===== src/rtl/ca_rule_scheduler.sv =====
// Sequencer for the elementary-CA datapath: cell timing, row-type controls, scrolling rule table.
// Latency: timing flags are combinational from the beam; rule/band update one cycle after each cell-row start.
// Backpressure: cfg_ready drops only during the 8-cycle COMMIT window; a held request waits there.
module ca_rule_scheduler #(
  parameter int LOG_CELL  = 2,
  parameter int GRID_W    = 160,
  parameter int H_ACTIVE  = 640,
  parameter int V_ACTIVE  = 480,
  parameter int ROW_CNT_W = 11
) (
  input  logic       clk,
  input  logic       reset,
  input  logic [9:0] pix_x,
  input  logic [9:0] pix_y,
  input  logic       video_active,
  input  logic       cfg_valid,
  output logic       cfg_ready,
  input  logic [2:0] cfg_slot,
  input  logic [7:0] cfg_rule,
  input  logic       reseed_req,
  output logic       grid_en,
  output logic [7:0] cell_x,
  output logic       cell_stb,
  output logic       seed_row,
  output logic       compute_row,
  output logic       capture_row,
  output logic [7:0] rule,
  output logic [2:0] band,
  output logic       frame_stb
);

  localparam int CELL  = 1 << LOG_CELL;
  localparam int COL_W = 10 - LOG_CELL;

  // Horizontal offset that centres the grid inside the visible line.
  localparam logic [9:0]          X_OFF    = 10'((H_ACTIVE - GRID_W * CELL) / 2);
  localparam logic [COL_W-1:0]    GRID_LIM = COL_W'(GRID_W);
  localparam logic [LOG_CELL-1:0] SUB_LAST = '1;
  localparam logic [9:0]          CELL_Y   = 10'(CELL);
  localparam logic [9:0]          V_END    = 10'(V_ACTIVE);

  localparam logic [7:0] DEF_RULES [8] = '{8'd30, 8'd110, 8'd22, 8'd73,
                                           8'd90, 8'd146, 8'd105, 8'd102};

  typedef enum logic [1:0] {
    S_WAIT,
    S_SEED,
    S_RUN,
    S_COMMIT
  } state_t;

  state_t               state;
  logic [2:0]           commit_idx;
  logic [ROW_CNT_W-1:0] scroll;
  logic [ROW_CNT_W-1:0] row_cnt;
  logic [ROW_CNT_W-1:0] row_nxt;
  logic                 reseed_pend;
  logic [7:0]           active_tbl [8];
  logic [7:0]           shadow_tbl [8];

  logic [9:0]       x_rel;
  logic [COL_W-1:0] col;
  logic             in_frame;
  logic             at_origin;
  logic             at_vblank;
  logic             row_start;
  logic             cfg_fire;

  // Beam-derived cell timing.
  assign x_rel    = pix_x - X_OFF;
  assign col      = x_rel[9:LOG_CELL];
  assign cell_x   = 8'(col);
  assign in_frame = (state == S_SEED) || (state == S_RUN);

  assign grid_en     = video_active && (col < GRID_LIM);
  assign cell_stb    = grid_en && (x_rel[LOG_CELL-1:0] == SUB_LAST) && (state != S_WAIT);
  assign compute_row = in_frame && (pix_y[LOG_CELL-1:0] == '0);
  assign capture_row = in_frame && (pix_y == CELL_Y);
  // The seed pattern covers the whole first cell row, i.e. every line of it.
  assign seed_row    = (state == S_SEED) && (pix_y < CELL_Y);

  assign at_origin = (pix_x == '0) && (pix_y == '0);
  assign at_vblank = (pix_x == '0) && (pix_y == V_END);

  // A cell row starts on pixel 0 of its first line. While waiting, only the
  // frame origin counts, so the row-0 band is loaded on the same edge that
  // leaves WAIT and nothing moves after a mid-frame reset.
  assign row_start = (pix_x == '0) && (pix_y[LOG_CELL-1:0] == '0) && (pix_y < V_END) &&
                     ((state != S_WAIT) || (pix_y == '0));
  assign row_nxt   = scroll + ROW_CNT_W'(pix_y >> LOG_CELL);
  assign band      = row_cnt[ROW_CNT_W-1 -: 3];

  assign cfg_fire = cfg_valid && cfg_ready;

  // Frame sequencer: WAIT -> SEED/RUN -> COMMIT (8 cycles) -> WAIT.
  always_ff @(posedge clk) begin
    if (reset) begin
      state       <= S_WAIT;
      commit_idx  <= '0;
      scroll      <= '0;
      reseed_pend <= 1'b1;
      cfg_ready   <= 1'b1;
      frame_stb   <= 1'b0;
    end else begin
      frame_stb <= 1'b0;
      case (state)
        S_WAIT: begin
          if (at_origin) begin
            if (reseed_pend) begin
              state       <= S_SEED;
              reseed_pend <= 1'b0;
            end else begin
              state <= S_RUN;
            end
          end
        end
        S_SEED, S_RUN: begin
          if (at_vblank) begin
            state      <= S_COMMIT;
            commit_idx <= '0;
            frame_stb  <= 1'b1;
            scroll     <= scroll + 1'b1;
            cfg_ready  <= 1'b0;
          end
        end
        S_COMMIT: begin
          commit_idx <= commit_idx + 1'b1;
          if (commit_idx == 3'd7) begin
            state     <= S_WAIT;
            cfg_ready <= 1'b1;
          end
        end
        default: state <= S_WAIT;
      endcase
      // Placed last so a request coinciding with SEED entry is not lost.
      if (reseed_req) begin
        reseed_pend <= 1'b1;
      end
    end
  end

  // Rule tables: config writes land in the shadow, COMMIT copies one slot per cycle.
  always_ff @(posedge clk) begin
    if (reset) begin
      for (int i = 0; i < 8; i++) begin
        active_tbl[i] <= DEF_RULES[i];
        shadow_tbl[i] <= DEF_RULES[i];
      end
    end else begin
      if (state == S_COMMIT) begin
        active_tbl[commit_idx] <= shadow_tbl[commit_idx];
      end
      if (cfg_fire) begin
        shadow_tbl[cfg_slot] <= cfg_rule;
      end
    end
  end

  // Scrolled row counter and the rule it selects, held for the whole cell row.
  always_ff @(posedge clk) begin
    if (reset) begin
      row_cnt <= '0;
      rule    <= DEF_RULES[0];
    end else if (row_start) begin
      row_cnt <= row_nxt;
      rule    <= active_tbl[row_nxt[ROW_CNT_W-1 -: 3]];
    end
  end

endmodule


===== config.mk =====
export PLATFORM = ihp-sg13g2
export DESIGN_NAME = ca_rule_scheduler
export DESIGN_NICKNAME = d
export VERILOG_FILES = /design/src/rtl/ca_rule_scheduler.sv
export SDC_FILE = /design/constraint.sdc
export NUM_CORES = 1
export LEC_CHECK = 0
export BUFFER_PORTS_ARGS = -buffer_cell sg13g2_buf_4
export CAP_MARGIN = 40
export CORE_MARGIN = 35
export CORE_UTILIZATION = 28
export DETAILED_ROUTE_END_ITERATION = 7
export SYNTH_ARGS = -nofsm -noshare
export SYNTH_HDL_FRONTEND = slang
export SYNTH_SLANG_ARGS = --single-unit

===== constraint.sdc =====
create_clock -name clk -period 1.7 [get_ports clk]
set_input_delay 0.17 -clock clk [delete_from_list [all_inputs] [get_ports clk]]
set_output_delay 0.17 -clock clk [all_outputs]
set_load 0.005 [all_outputs]

# After elaboration in Yosys (flattened, before gate mapping)
# Memories as Yosys holds them, arrays and structs flattened. A register that Yosys moved wholly into a read port is not among the register bits.
# Cells that the tools add are included.
# Widths: inputs -> output; s select.
op_classes:
  n_bitwise: 1
  n_addsub: 3
  mul: 0
  n_reduce_logical: 30
  n_shift: 0
  n_mux: 27
  n_eq_ne: 10
  div: 0
  n_lt_le_gt_ge: 3
op_table:
  columns: ["cell", "n"]
  rows:
  - ["$logic_not 10->1", 2]
  - ["$mux 8", 2]
  - ["$reduce_or 8->1", 2]
  - ["$mux 3", 5]
  - ["$mux 1", 13]
  - ["$logic_and 1x1->1", 12]
  - ["$add 11x1->11 const B", 1]
  - ["$add 11x8->11", 1]
  - ["$eq 10x3->1 const B", 1]
  - ["$eq 10x9->1 const B", 1]
  - ["$lt 10x3->1 const B", 1]
  - ["$lt 10x9->1 const B", 1]
  - ["$lt 8x8->1 const B", 1]
  - ["$mux 2", 4]
  - ["$eq 2x2->1 const B", 3]
  - ["$ne 2x2->1 const B", 3]
  - ["$pmux 2 s3", 1]
  - ["$pmux 3 s2", 1]
  - ["$reduce_and 2->1", 3]
  - ["$reduce_and 3->1", 2]
  - ["$reduce_or 2->1", 3]
  - ["$logic_not 2->1", 2]
  - ["$reduce_bool 2->1", 2]
  - ["$add 3x1->3 const B", 1]
  - ["other kinds (5)", 6]
word_totals:
  output_inout_bits: 26
  ram_bits: 128
  word_cells: 83
  latchBits: 0
  inputBits: 36
  rom_bits: 0
  reg_bits: 30
  mem_count: 2
mem_list:
  columns: ["memory", "words", "word_bits", "rd", "rd_clocked_by_memory_dff", "write_ports", "line_no", "source"]
  rows:
  - ["active_tbl", 8, 8, 1, 1, 8, "58", "logic [7:0] active_tbl [8];"]
  - ["shadow_tbl", 8, 8, 1, 1, 8, "59", "logic [7:0] shadow_tbl [8];"]

# Depth between registers and ports, before layout
# Gate-level depths: netlist of the first run.
logic_depth:
  ltp_word: 6
  depth_mapped: 10
  ltp_nobuf: 7

# Worst setup path before layout of the first run
# Ideal clock, no wire load.
synth_timing:
  path_type: "register -> register"
  startpoint: "register scroll[1]"
  endpoint: "register rule[1] (read register of active_tbl)"
  path_slack_ns: 0.326
  arrival_ns: 1.255
  n_path_buf: 3
  path_stages_with_launch: 11
  synth_period_minus_slack_ns: 1.374
  path_cell_list: "dfrbpq_1 -> buf_8 -> a22oi_1 -> and3_2 -> a221oi_1 -> or2_1 -> buf_4 -> buf_8 -> mux2_1 -> or4_1 -> nand3_1"
synth_between:
  elab_chain_len: 1
synth_lines:
  columns: ["element", "line_no", "source"]
  rows:
  - ["start, declared", "54", "logic [ROW_CNT_W-1:0] scroll;"]
  - ["start signal, assigned", "122", "scroll <= scroll + 1'b1;"]
  - ["$add 11x8->11", "90", "assign row_nxt = scroll + ROW_CNT_W'(pix_y >> LOG_CELL);"]
  - ["end, declared", "27", "output logic [7:0] rule,"]
# Every way passes these cells.
# A chain may end at the register's enable or synchronous reset.

# Final worst setup path of the first run
layout_timing:
  startpoint: "register scroll[1]"
  endpoint: "register rule[5] (read register of active_tbl)"
# Same word-level chain as after synthesis.

==> results.toml, run 1 <==
[run_status]
outcome = "finished, violations left"
violations = "max-fanout violations"

[global_routing]
grt_max_degree = 17
grt_pass1_vias = 7976
antenna_found_initial = 0
grt.total_usage_pct = 4.48
grt_pass1_wl_um = 52000
overflow = 0

[placed_design]
io_buffer_count = 61
dp.cells = 1233
place_congestion = 0.515
dp_hpwl_um = 26200

[sta]
drv_fanout = 1
slew_headroom_pct = 83.3
skew_ns = 0.00768
max_freq_ghz = 0.629
finalCritPeriodShare_pct = 93.5
finalHoldViolCount = 0
worstMarginPinSlew_ns = 0.418
drv_slew = 0
setup_viol = 0
whs_ns = 0.0561
post-route-min-period_ns = 1.59

[layout]
syn2layout_area_growth_pct = 23.2
fin_util_pct = 35.0
final_cell_mix = "161 x tiehi, 157 x dfrbpq_1, 153 x nand2_1, 104 x o21ai_1, 93 x buf_1"
layout_commonest_cell = "tiehi"
drive_above_1_share_pct = 12.0
instances_no_fill = 1292
n_antenna_cell = 0
finalNetCount = 1329

[cts]
insertion_delay_ns = 0.37
cts_tree = "done"
clockBufferDepth = 3
htreeDepth = 5
post-cts-setup-buffer-count = 0
path_clk_slew_ns = 0.03
cts_sinks = 161
cts-buffers-inserted = 49
clockRootBuffer = "buf_8"

[floorplanning]
die_y_um = 311
die_area_um2 = 96700
core_um2 = 57300
nWellTaps = 0
die_x_um = 311
num_rows = 63
ios = 62
start_util_pct = 28.4

[critical_path]
max_stage_delay_ns = 0.22
cp-start-kind = "flop"
cp_slowest_cell = "or4_1"
required_ns = 1.94
critPathKind = "flop to flop"
worst_setup_path_end_kind = "flop"
cp_cell_sequence = "a22oi_1 -> and3_2 -> a221oi_1 -> buf_2 -> buf_2 -> o21ai_1 -> nor3_1 -> or4_1 -> o21ai_1"
cp.arrival_ns = 1.82
crit_fanout = 6
critical-path-top-delay-family = "compound AO/OA/AOI/OAI gates"
critPathBufInv = 2

[route]
dr_wl_metal4_um = 463
wirelength_um = 33200
dr.first_iter.drc_count = 333
antenna_left = 0
wl_metal2_um = 16900
via_per_inst = 5.88
firstDrtPassIters = 4
remaining_drc_errors = 0
wl_metal3_um = 15800
route.vias.total = 7595
post_drt_wl_per_cell_um = 25.7

[synth]
synthDistinctLibCells = 35
seq_area_frac_synth_pct = 48.5
yosysTopAreaCellShare_pct = 48.5
yosys_register_bits = 161
synth_area_per_cell_um2 = 16.3
synth-main-ff-cell = "dfrbpq_1"
synth_area_leaders = "dfrbpq_1 49%, nand2_1 6.8%, o21ai_1 5.8%"
yosysTopAreaCell = "dfrbpq_1"
synthCells = 995
yosysWarnings = 1
syn_area_um2 = 16300

[pwr]
p_leak_nw = 2430
power_density_nw_per_um2 = 464
peakVddDrop_mv = 6.38

[flow_run]
maxCapViolCount = 0

[hold_path]
hp-class = "input pin to flop"
-- power by group --
| group | total, W | internal, W | switching, W |
|---|---|---|---|
| Clock | 0.00406 | 0.00279 | 0.00127 |
| Combinational | 0.000262 | 0.0000969 | 0.000164 |
| Sequential | 0.00496 | 0.00495 | 0.0000104 |
| Total | 0.00929 | 0.00784 | 0.00145 |
-- cell usage after synthesis (11+ instances only) --
library cell,instances
nor2_1,70
mux2_1,42
inv_1,39
and2_1,13
o21ai_1,104
nor2b_1,11
dfrbpq_1,161
nand3_1,13
nor3_1,77
a21oi_1,86
xnor2_1,11
nand2b_1,12
buf_1,71
nor4_2,13
nand2_1,153
mux4_1,16
or4_1,15
a22oi_1,15
-- repair_timing --
action                                  in CTS  in global routing
endpoints found under the hold margin       37                  0
hold buffers                                 9                  0
gates resized for setup                      0                 10
endpoints found under the setup margin       0                  8
-- path summary, 6_finish.rpt --
| check | from | to | slack, ns | cells after the start |
|---|---|---|---|---|
| min | reseed_req | reseed_pend$_SDFFE_PP1P_ | 0.06 | 3 |
| min reg2reg | shadow_tbl[5][2]$_SDFFCE_PN0P_ | shadow_tbl[5][2]$_SDFFCE_PN0P_ | 0.29 | 2 |
| max | scroll[1]$_SDFFE_PP0P_ | rule[5]$_SDFFE_PP0P_ | 0.11 | 9 |
| max reg2reg | scroll[1]$_SDFFE_PP0P_ | rule[5]$_SDFFE_PP0P_ | 0.11 | 9 |
-- cells by family after synthesis --
group | share of synthesized area, %
AND/OR/NAND/NOR | 22.3
XOR/XNOR | 1.34
buffers and inverters | 6.38
multiplexers | 8.44
AO/OA/AOI/OAI | 13.0
flip-flops | 48.5
other | 0.0446
-- layout make-up --
type / count / area [um^2]
Fill cell: 3674 / 37200
Multi-Input combinational cell: 701 / 7330
Timing Repair Buffer: 180 / 1910
Sequential cell: 161 / 7890
Clock buffer: 49 / 1500
Clock inverter: 1 / 5.44
Tie cell: 161 / 1170
Inverter: 39 / 212
-- per-stage QoR --
step | setup slack, ns | power [W] | setup TNS, ns | cell area, um^2
4_1_cts | 0.0682 | 0.00933 | 0 | 20000
6_report | 0.111 | 0.00929 | 0 | 20000
3_3_place_gp | 0.125 | 0.00524 | 0 | 18300
5_1_grt | -0.000383 | 0.00954 | -0.000383 | 20000
3_5_place_dp | 0.0774 | 0.00524 | 0 | 18300
2_1_floorplan | 0.326 | 0.00513 | 0 | 17400
-- worst register-to-register path, stage by stage, from the launching register on --
cell      delay [ns]
dfrbpq_2        0.21
a22oi_1         0.10
and3_2          0.18
a221oi_1        0.11
buf_2           0.12
buf_2           0.11
o21ai_1         0.20
nor3_1          0.08
or4_1           0.22
o21ai_1         0.12
-- flip-flops by register name, indices dropped and copies added (netlist names), named ones only --
name         flops
rule             8
commit_idx       3
scroll          11
frame_stb        1
active_tbl      64
state            2
cfg_ready        1
shadow_tbl      64
reseed_pend      1
row_cnt          3
-- routing by layer --
metal   vias to the layer above  share of wire (%)  track usage, %
Metal2                     3474                 51            10.2
Metal5                        -                  0               0
Metal4                        0                1.4          0.0477
Metal1                     4025                  -               -
Metal3                       96                 48            7.85
(Power assumes the default switching activity.)
==> inputs of run 2 (changes only) <==
--- a/config.mk
+++ b/config.mk
@@ -7,9 +7,11 @@
 export LEC_CHECK = 0
 export BUFFER_PORTS_ARGS = -buffer_cell sg13g2_buf_4
 export CAP_MARGIN = 40
+export CORE_ASPECT_RATIO = 1.1
 export CORE_MARGIN = 35
 export CORE_UTILIZATION = 28
 export DETAILED_ROUTE_END_ITERATION = 7
+export REMOVE_ABC_BUFFERS = 1
 export SYNTH_ARGS = -nofsm -noshare
 export SYNTH_HDL_FRONTEND = slang
 export SYNTH_SLANG_ARGS = --single-unit
==> constraint.sdc (replaced) <==
create_clock -name clk -period 1.5 [get_ports clk]
set_input_delay 0.15 -clock clk [delete_from_list [all_inputs] [get_ports clk]]
set_output_delay 0.15 -clock clk [all_outputs]
set_load 0.005 [all_outputs]
==> results.toml, run 2 (synthesis results as in run 1) <==
[pwr]
internal-power_w = 0.00889
p_leak_nw = 2410
seqPwrFrac_pct = 53.5
peakVddDrop_mv = 10.4
clkPwrFrac_pct = 43.7
switching_share_pct = 15.5
power_w = 0.0105
power_density_nw_per_um2 = 513
p_comb_share_pct = 2.9
switchingPower_w = 0.00163

[critical_path]
r2r_cells = 10
worst_setup_path_end_kind = "flop"
required_ns = 1.73
reg2reg_to = "rule[7]$_SDFFE_PP0P_"
cp_slowest_cell = "dfrbpq_1"
cp-start-kind = "flop"
reg2reg_from = "scroll[4]$_SDFFE_PP0P_"
cp.arrival_ns = 1.65
rrSetupSlack_ns = 0.08
crit_fanout = 6
critPathKind = "flop to flop"
max_stage_delay_ns = 0.20
cp_cell_sequence = "nor2_1 -> or4_1 -> a221oi_1 -> buf_2 -> buf_8 -> o21ai_1 -> buf_2 -> nand3_1 -> nand4_1 -> a221oi_1"

[floorplanning]
num_rows = 66
core_um2 = 57200
ios = 62
die_x_um = 300
die_y_um = 323
start_util_pct = 28.4
die_area_um2 = 96700
nWellTaps = 0

[global_routing]
grt.total_usage_pct = 4.55
grt_max_degree = 17
antenna_found_initial = 0
overflow = 0
grt_pass1_vias = 7966
grt_pass1_wl_um = 52300

[layout]
final_area_um2 = 20500
final_cell_mix = "161 x tiehi, 155 x dfrbpq_1, 150 x nand2_1, 104 x o21ai_1, 100 x buf_1"
syn2layout_area_growth_pct = 26.2
n_antenna_cell = 0
finalNetCount = 1362
nFillCells = 3663
multi_input_area_um2 = 7360
reg_top3 = "active_tbl (64), shadow_tbl (64), scroll (11)"
drive_above_1_share_pct = 14.3
layout_commonest_cell = "tiehi"
regArea_um2 = 7900

[route]
firstDrtPassIters = 4
wirelength_um = 33300
wl_metal3_um = 15300
wl_metal2_um = 17200
remaining_drc_errors = 0
antenna_left = 0
post_drt_wl_per_cell_um = 25.2
dr.first_iter.drc_count = 282
via_per_inst = 5.82
dr_wl_metal4_um = 848
route.vias.total = 7708

[placed_design]
place_area_um2 = 18700
dp_hpwl_um = 26500
place_congestion = 0.545
preCtsSetupSlack_ns = -0.0217
io_buffer_count = 61

[sta]
whs_ns = 0.0650
rsz0062_at_grt = "yes"
drv_fanout = 1
drv_slew = 0
worstMarginPinSlew_ns = 0.400
finalHoldViolCount = 0
skew_ns = 0.0138
finalCritPeriodShare_pct = 95.0
max_freq_ghz = 0.702
setup_tns_ns = 0
post-route-min-period_ns = 1.43
setup_viol = 0
fin_ws_ns = 0.0750
slew_headroom_pct = 84.1

[hold_path]
min_to = "shadow_tbl[5][7]$_SDFFCE_PN1P_"
whs_path_depth = 3
hp-class = "input pin to flop"
hold_start = "cfg_slot[1]"

[cts]
cts-buffers-inserted = 49
cts_sinks = 161
htreeDepth = 5
path_clk_slew_ns = 0.03
clockBufferDepth = 3
cts_tree = "done"
insertion_delay_ns = 0.37
clockRootBuffer = "buf_8"

[run_status]
outcome = "finished, violations left"
violations = "max-fanout violations"

[flow_run]
maxCapViolCount = 0
run 2: cell types whose count changed in the layout (fill, tap and decap cells not counted), moves of 2 or more:
cell / before / now
buf_2: 13 / 23
nor3_1: 77 / 75
dfrbpq_1: 157 / 155
nor3_2: 5 / 7
dfrbpq_2: 4 / 6
buf_4: 62 / 69
nand2_1: 153 / 150
nand2_2: 2 / 5
buf_1: 93 / 100
buf_8: 36 / 45
run 2: cell type report:
| type | count | share of cell area, % |
|---|---|---|
| clock inverters | 1 | 0.0265 |
| inverters | 39 | 1.03 |
| flip-flops and latches | 161 | 38.5 |
| repair buffers | 213 | 11.5 |
| multi-input cells | 701 | 35.9 |
| tie cells | 161 | 5.70 |
| clock buffers | 49 | 7.33 |
run 2: worst max-delay path, delay by kind of cell (launching register included):
kind                   cells  cell delay [ns]
AOI/OAI and AO/OA          3             0.36
buffers and inverters      3             0.32
DFF                        1             0.20
and+or+nand+nor            4             0.40
run 2: power groups by stage:
| stage | clock network, W | logic [W] | registers (W) |
|---|---|---|---|
| after floorplan | 0 | 0.000111 | 0.00566 |
| after global placement | 0 | 0.000276 | 0.00567 |
| after detailed placement | 0 | 0.000280 | 0.00567 |
| after CTS | 0.00464 | 0.000298 | 0.00562 |
| after global routing | 0.00484 | 0.000339 | 0.00562 |
| final | 0.00459 | 0.000302 | 0.00563 |
run 2: stage by stage:
stage	instances	utilization, %
final	1325	35.8
after global placement	1259	32.7
after CTS	1319	35.7
after global routing	1325	35.8
after floorplan	1062	-
after detailed placement	1259	32.7
run 2: routing by layer:
metal | share of wire, % | global-route usage, % | vias up
Metal1 | - | - | 4093
Metal2 | 51 | 10.8 | 3478
Metal3 | 46 | 7.66 | 135
Metal4 | 2.5 | 0 | 2
Metal5 | 0.096 | 0 | -
run 2: worst max-delay path by stage:
| stage | from | cells past startpoint | end |
|---|---|---|---|
| after CTS | scroll[6]$_SDFFE_PP0P_ | 8 | rule[2]$_SDFFE_PP1P_ |
| after detailed placement | pix_y[5] | 10 | rule[7]$_SDFFE_PP0P_ |
| after global routing | scroll[5]$_SDFFE_PP0P_ | 10 | rule[7]$_SDFFE_PP0P_ |
| after global placement | pix_y[5] | 11 | rule[5]$_SDFFE_PP0P_ |
| after floorplan | scroll[1]$_SDFFE_PP0P_ | 7 | rule[1]$_SDFFE_PP1P_ |
| final | scroll[4]$_SDFFE_PP0P_ | 10 | rule[7]$_SDFFE_PP0P_ |
run 2: what timing repair did:
action                                  4_1_cts  5_1_grt
hold buffers                                  9        0
endpoints found under the setup margin        2       12
gates cloned                                  0        0
pin swaps                                     0       15
hold endpoints to repair                     41        0
setup buffers                                 1        6
gates resized for setup                       0       16
==> inputs of run 3 (changes only) <==
--- a/config.mk
+++ b/config.mk
@@ -11,6 +11,7 @@
 export CORE_MARGIN = 35
 export CORE_UTILIZATION = 28
 export DETAILED_ROUTE_END_ITERATION = 7
+export RECOVER_POWER = 25
 export REMOVE_ABC_BUFFERS = 1
 export SYNTH_ARGS = -nofsm -noshare
 export SYNTH_HDL_FRONTEND = slang
==> results.toml, run 3 (synthesis results as in run 1) <==
[run_status]
outcome = "finished, violations left"
violations = "max-fanout violations"

[route]
dr.first_iter.drc_count = 327
via_per_inst = 5.80
firstDrtPassIters = 4
wl_metal3_um = 15200
post_drt_wl_per_cell_um = 25.2
antenna_left = 0
wl_metal2_um = 17400
remaining_drc_errors = 0
dr_wl_metal4_um = 683
route.vias.total = 7685
wirelength_um = 33400

[layout]
syn2layout_area_growth_pct = 25.7
nFillCells = 3672
reg_top3 = "active_tbl (64), shadow_tbl (64), scroll (11)"
n_antenna_cell = 0
final_cell_mix = "161 x tiehi, 155 x dfrbpq_1, 151 x nand2_1, 110 x buf_1, 104 x o21ai_1"
layout_commonest_cell = "tiehi"
drive_above_1_share_pct = 12.3
finalNetCount = 1362

[cts]
htreeDepth = 5
path_clk_slew_ns = 0.03
insertion_delay_ns = 0.38
clockBufferDepth = 3
cts_tree = "done"
cts-buffers-inserted = 49
cts_sinks = 161
clockRootBuffer = "buf_8"

[pwr]
p_comb_share_pct = 2.8
clkPwrFrac_pct = 43.7
switchingPower_w = 0.00163
seqPwrFrac_pct = 53.5
power_density_nw_per_um2 = 515
internal-power_w = 0.00889
peakVddDrop_mv = 10.4
switching_share_pct = 15.5
p_leak_nw = 2410

[critical_path]
reg2reg_to = "scroll[10]$_SDFFE_PP0P_"
critPathKind = "flop to flop"
worst_setup_path_end_kind = "flop"
rrSetupSlack_ns = 0.07
cp-start-kind = "flop"
cp.arrival_ns = 1.69
required_ns = 1.76
r2r_cells = 8
crit_fanout = 7
crit_start = "state[1]$_SDFFE_PP0P_"
reg2reg_from = "state[1]$_SDFFE_PP0P_"

[sta]
finalHoldViolCount = 0
drv_slew = 0
post-route-min-period_ns = 1.43
slew_headroom_pct = 84.1
drv_fanout = 1
setup_viol = 0
worstMarginPinSlew_ns = 0.399
skew_ns = 0.0148
fin_ws_ns = 0.0681
finalCritPeriodShare_pct = 95.5
whs_ns = 0.0682
rsz0062_at_grt = "yes"
setup_tns_ns = 0
max_freq_ghz = 0.698

[floorplanning]
ios = 62
core_um2 = 57200
num_rows = 66
die_area_um2 = 96700
die_x_um = 300
start_util_pct = 28.4
nWellTaps = 0
die_y_um = 323

[hold_path]
hp-class = "input pin to flop"
min_to = "shadow_tbl[4][7]$_SDFFCE_PN0P_"
hold_start = "cfg_slot[1]"
whs_path_depth = 3

[global_routing]
antenna_found_initial = 0
grt_pass1_wl_um = 52300
grt_max_degree = 17
grt.total_usage_pct = 4.55
grt_pass1_vias = 7966
overflow = 0

[flow_run]
maxCapViolCount = 0

[placed_design]
place_congestion = 0.545
preCtsSetupSlack_ns = -0.0217
io_buffer_count = 61
dp_hpwl_um = 26500
run 3: layer usage:
layer   track usage (%)  share of wire (%)
Metal2             10.8                 52
Metal3             7.66                 46
Metal4                0                2.0
Metal5                0               0.14
run 3: timing repair:
| item | CTS | global route |
|---|---|---|
| hold endpoints to repair | 41 | 0 |
| pin swaps | 0 | 15 |
| resized for setup | 0 | 16 |
| hold buffers | 9 | 0 |
| setup buffers | 1 | 6 |
| endpoints found under the setup margin | 2 | 12 |
run 3: worst max-delay path: stages (launching register included):
cell and delay, ns:
dfrbpq_1 0.22, xor2_1 0.17, nand2_1 0.14, nor4_2 0.17, nand4_1 0.15, buf_2 0.14, nor4_2 0.15, xnor2_1 0.12
nor2_1 0.04
run 3: worst max-delay path by stage:
stage                                    endpoint  slack, ns  cells past startpoint
after global routing         rule[7]$_SDFFE_PP0P_      -0.06                     10
final                     scroll[10]$_SDFFE_PP0P_       0.07                      8
after CTS                    rule[2]$_SDFFE_PP1P_      0.004                      8
after global placement       rule[5]$_SDFFE_PP0P_      -0.02                     11
after detailed placement     rule[7]$_SDFFE_PP0P_      -0.02                     10
after floorplan              rule[1]$_SDFFE_PP1P_      -0.54                      7
run 3: per-stage QoR:
step	power (W)	util [%]	cell area, um^2	std cells
3_5_place_dp	0.00595	32.7	18700	1259
5_1_grt	0.0108	35.7	20400	1325
6_report	0.0105	35.7	20400	1325
3_3_place_gp	0.00594	32.7	18700	1259
4_1_cts	0.0106	35.7	20400	1319
2_1_floorplan	0.00578	-	16600	1062
run 3: power by group through the flow:
stage	combinational, W	sequential [W]	clock (W)
after global placement	0.000276	0.00567	0
after CTS	0.000298	0.00562	0.00464
after global routing	0.000332	0.00562	0.00484
final	0.000296	0.00563	0.00459
after floorplan	0.000111	0.00566	0
after detailed placement	0.000280	0.00567	0
run 3: layout make-up:
| cell class | instances | area [um^2] | share of cell area [%] |
|---|---|---|---|
| sequential | 161 | 7900 | 38.6 |
| timing repair buffer | 213 | 2300 | 11.2 |
| clock buffer | 49 | 1500 | 7.36 |
| clock inverter | 1 | 5.44 | 0.0266 |
| inverter | 39 | 212 | 1.04 |
| multi-input combinational | 701 | 7350 | 36.0 |
| tie | 161 | 1170 | 5.72 |
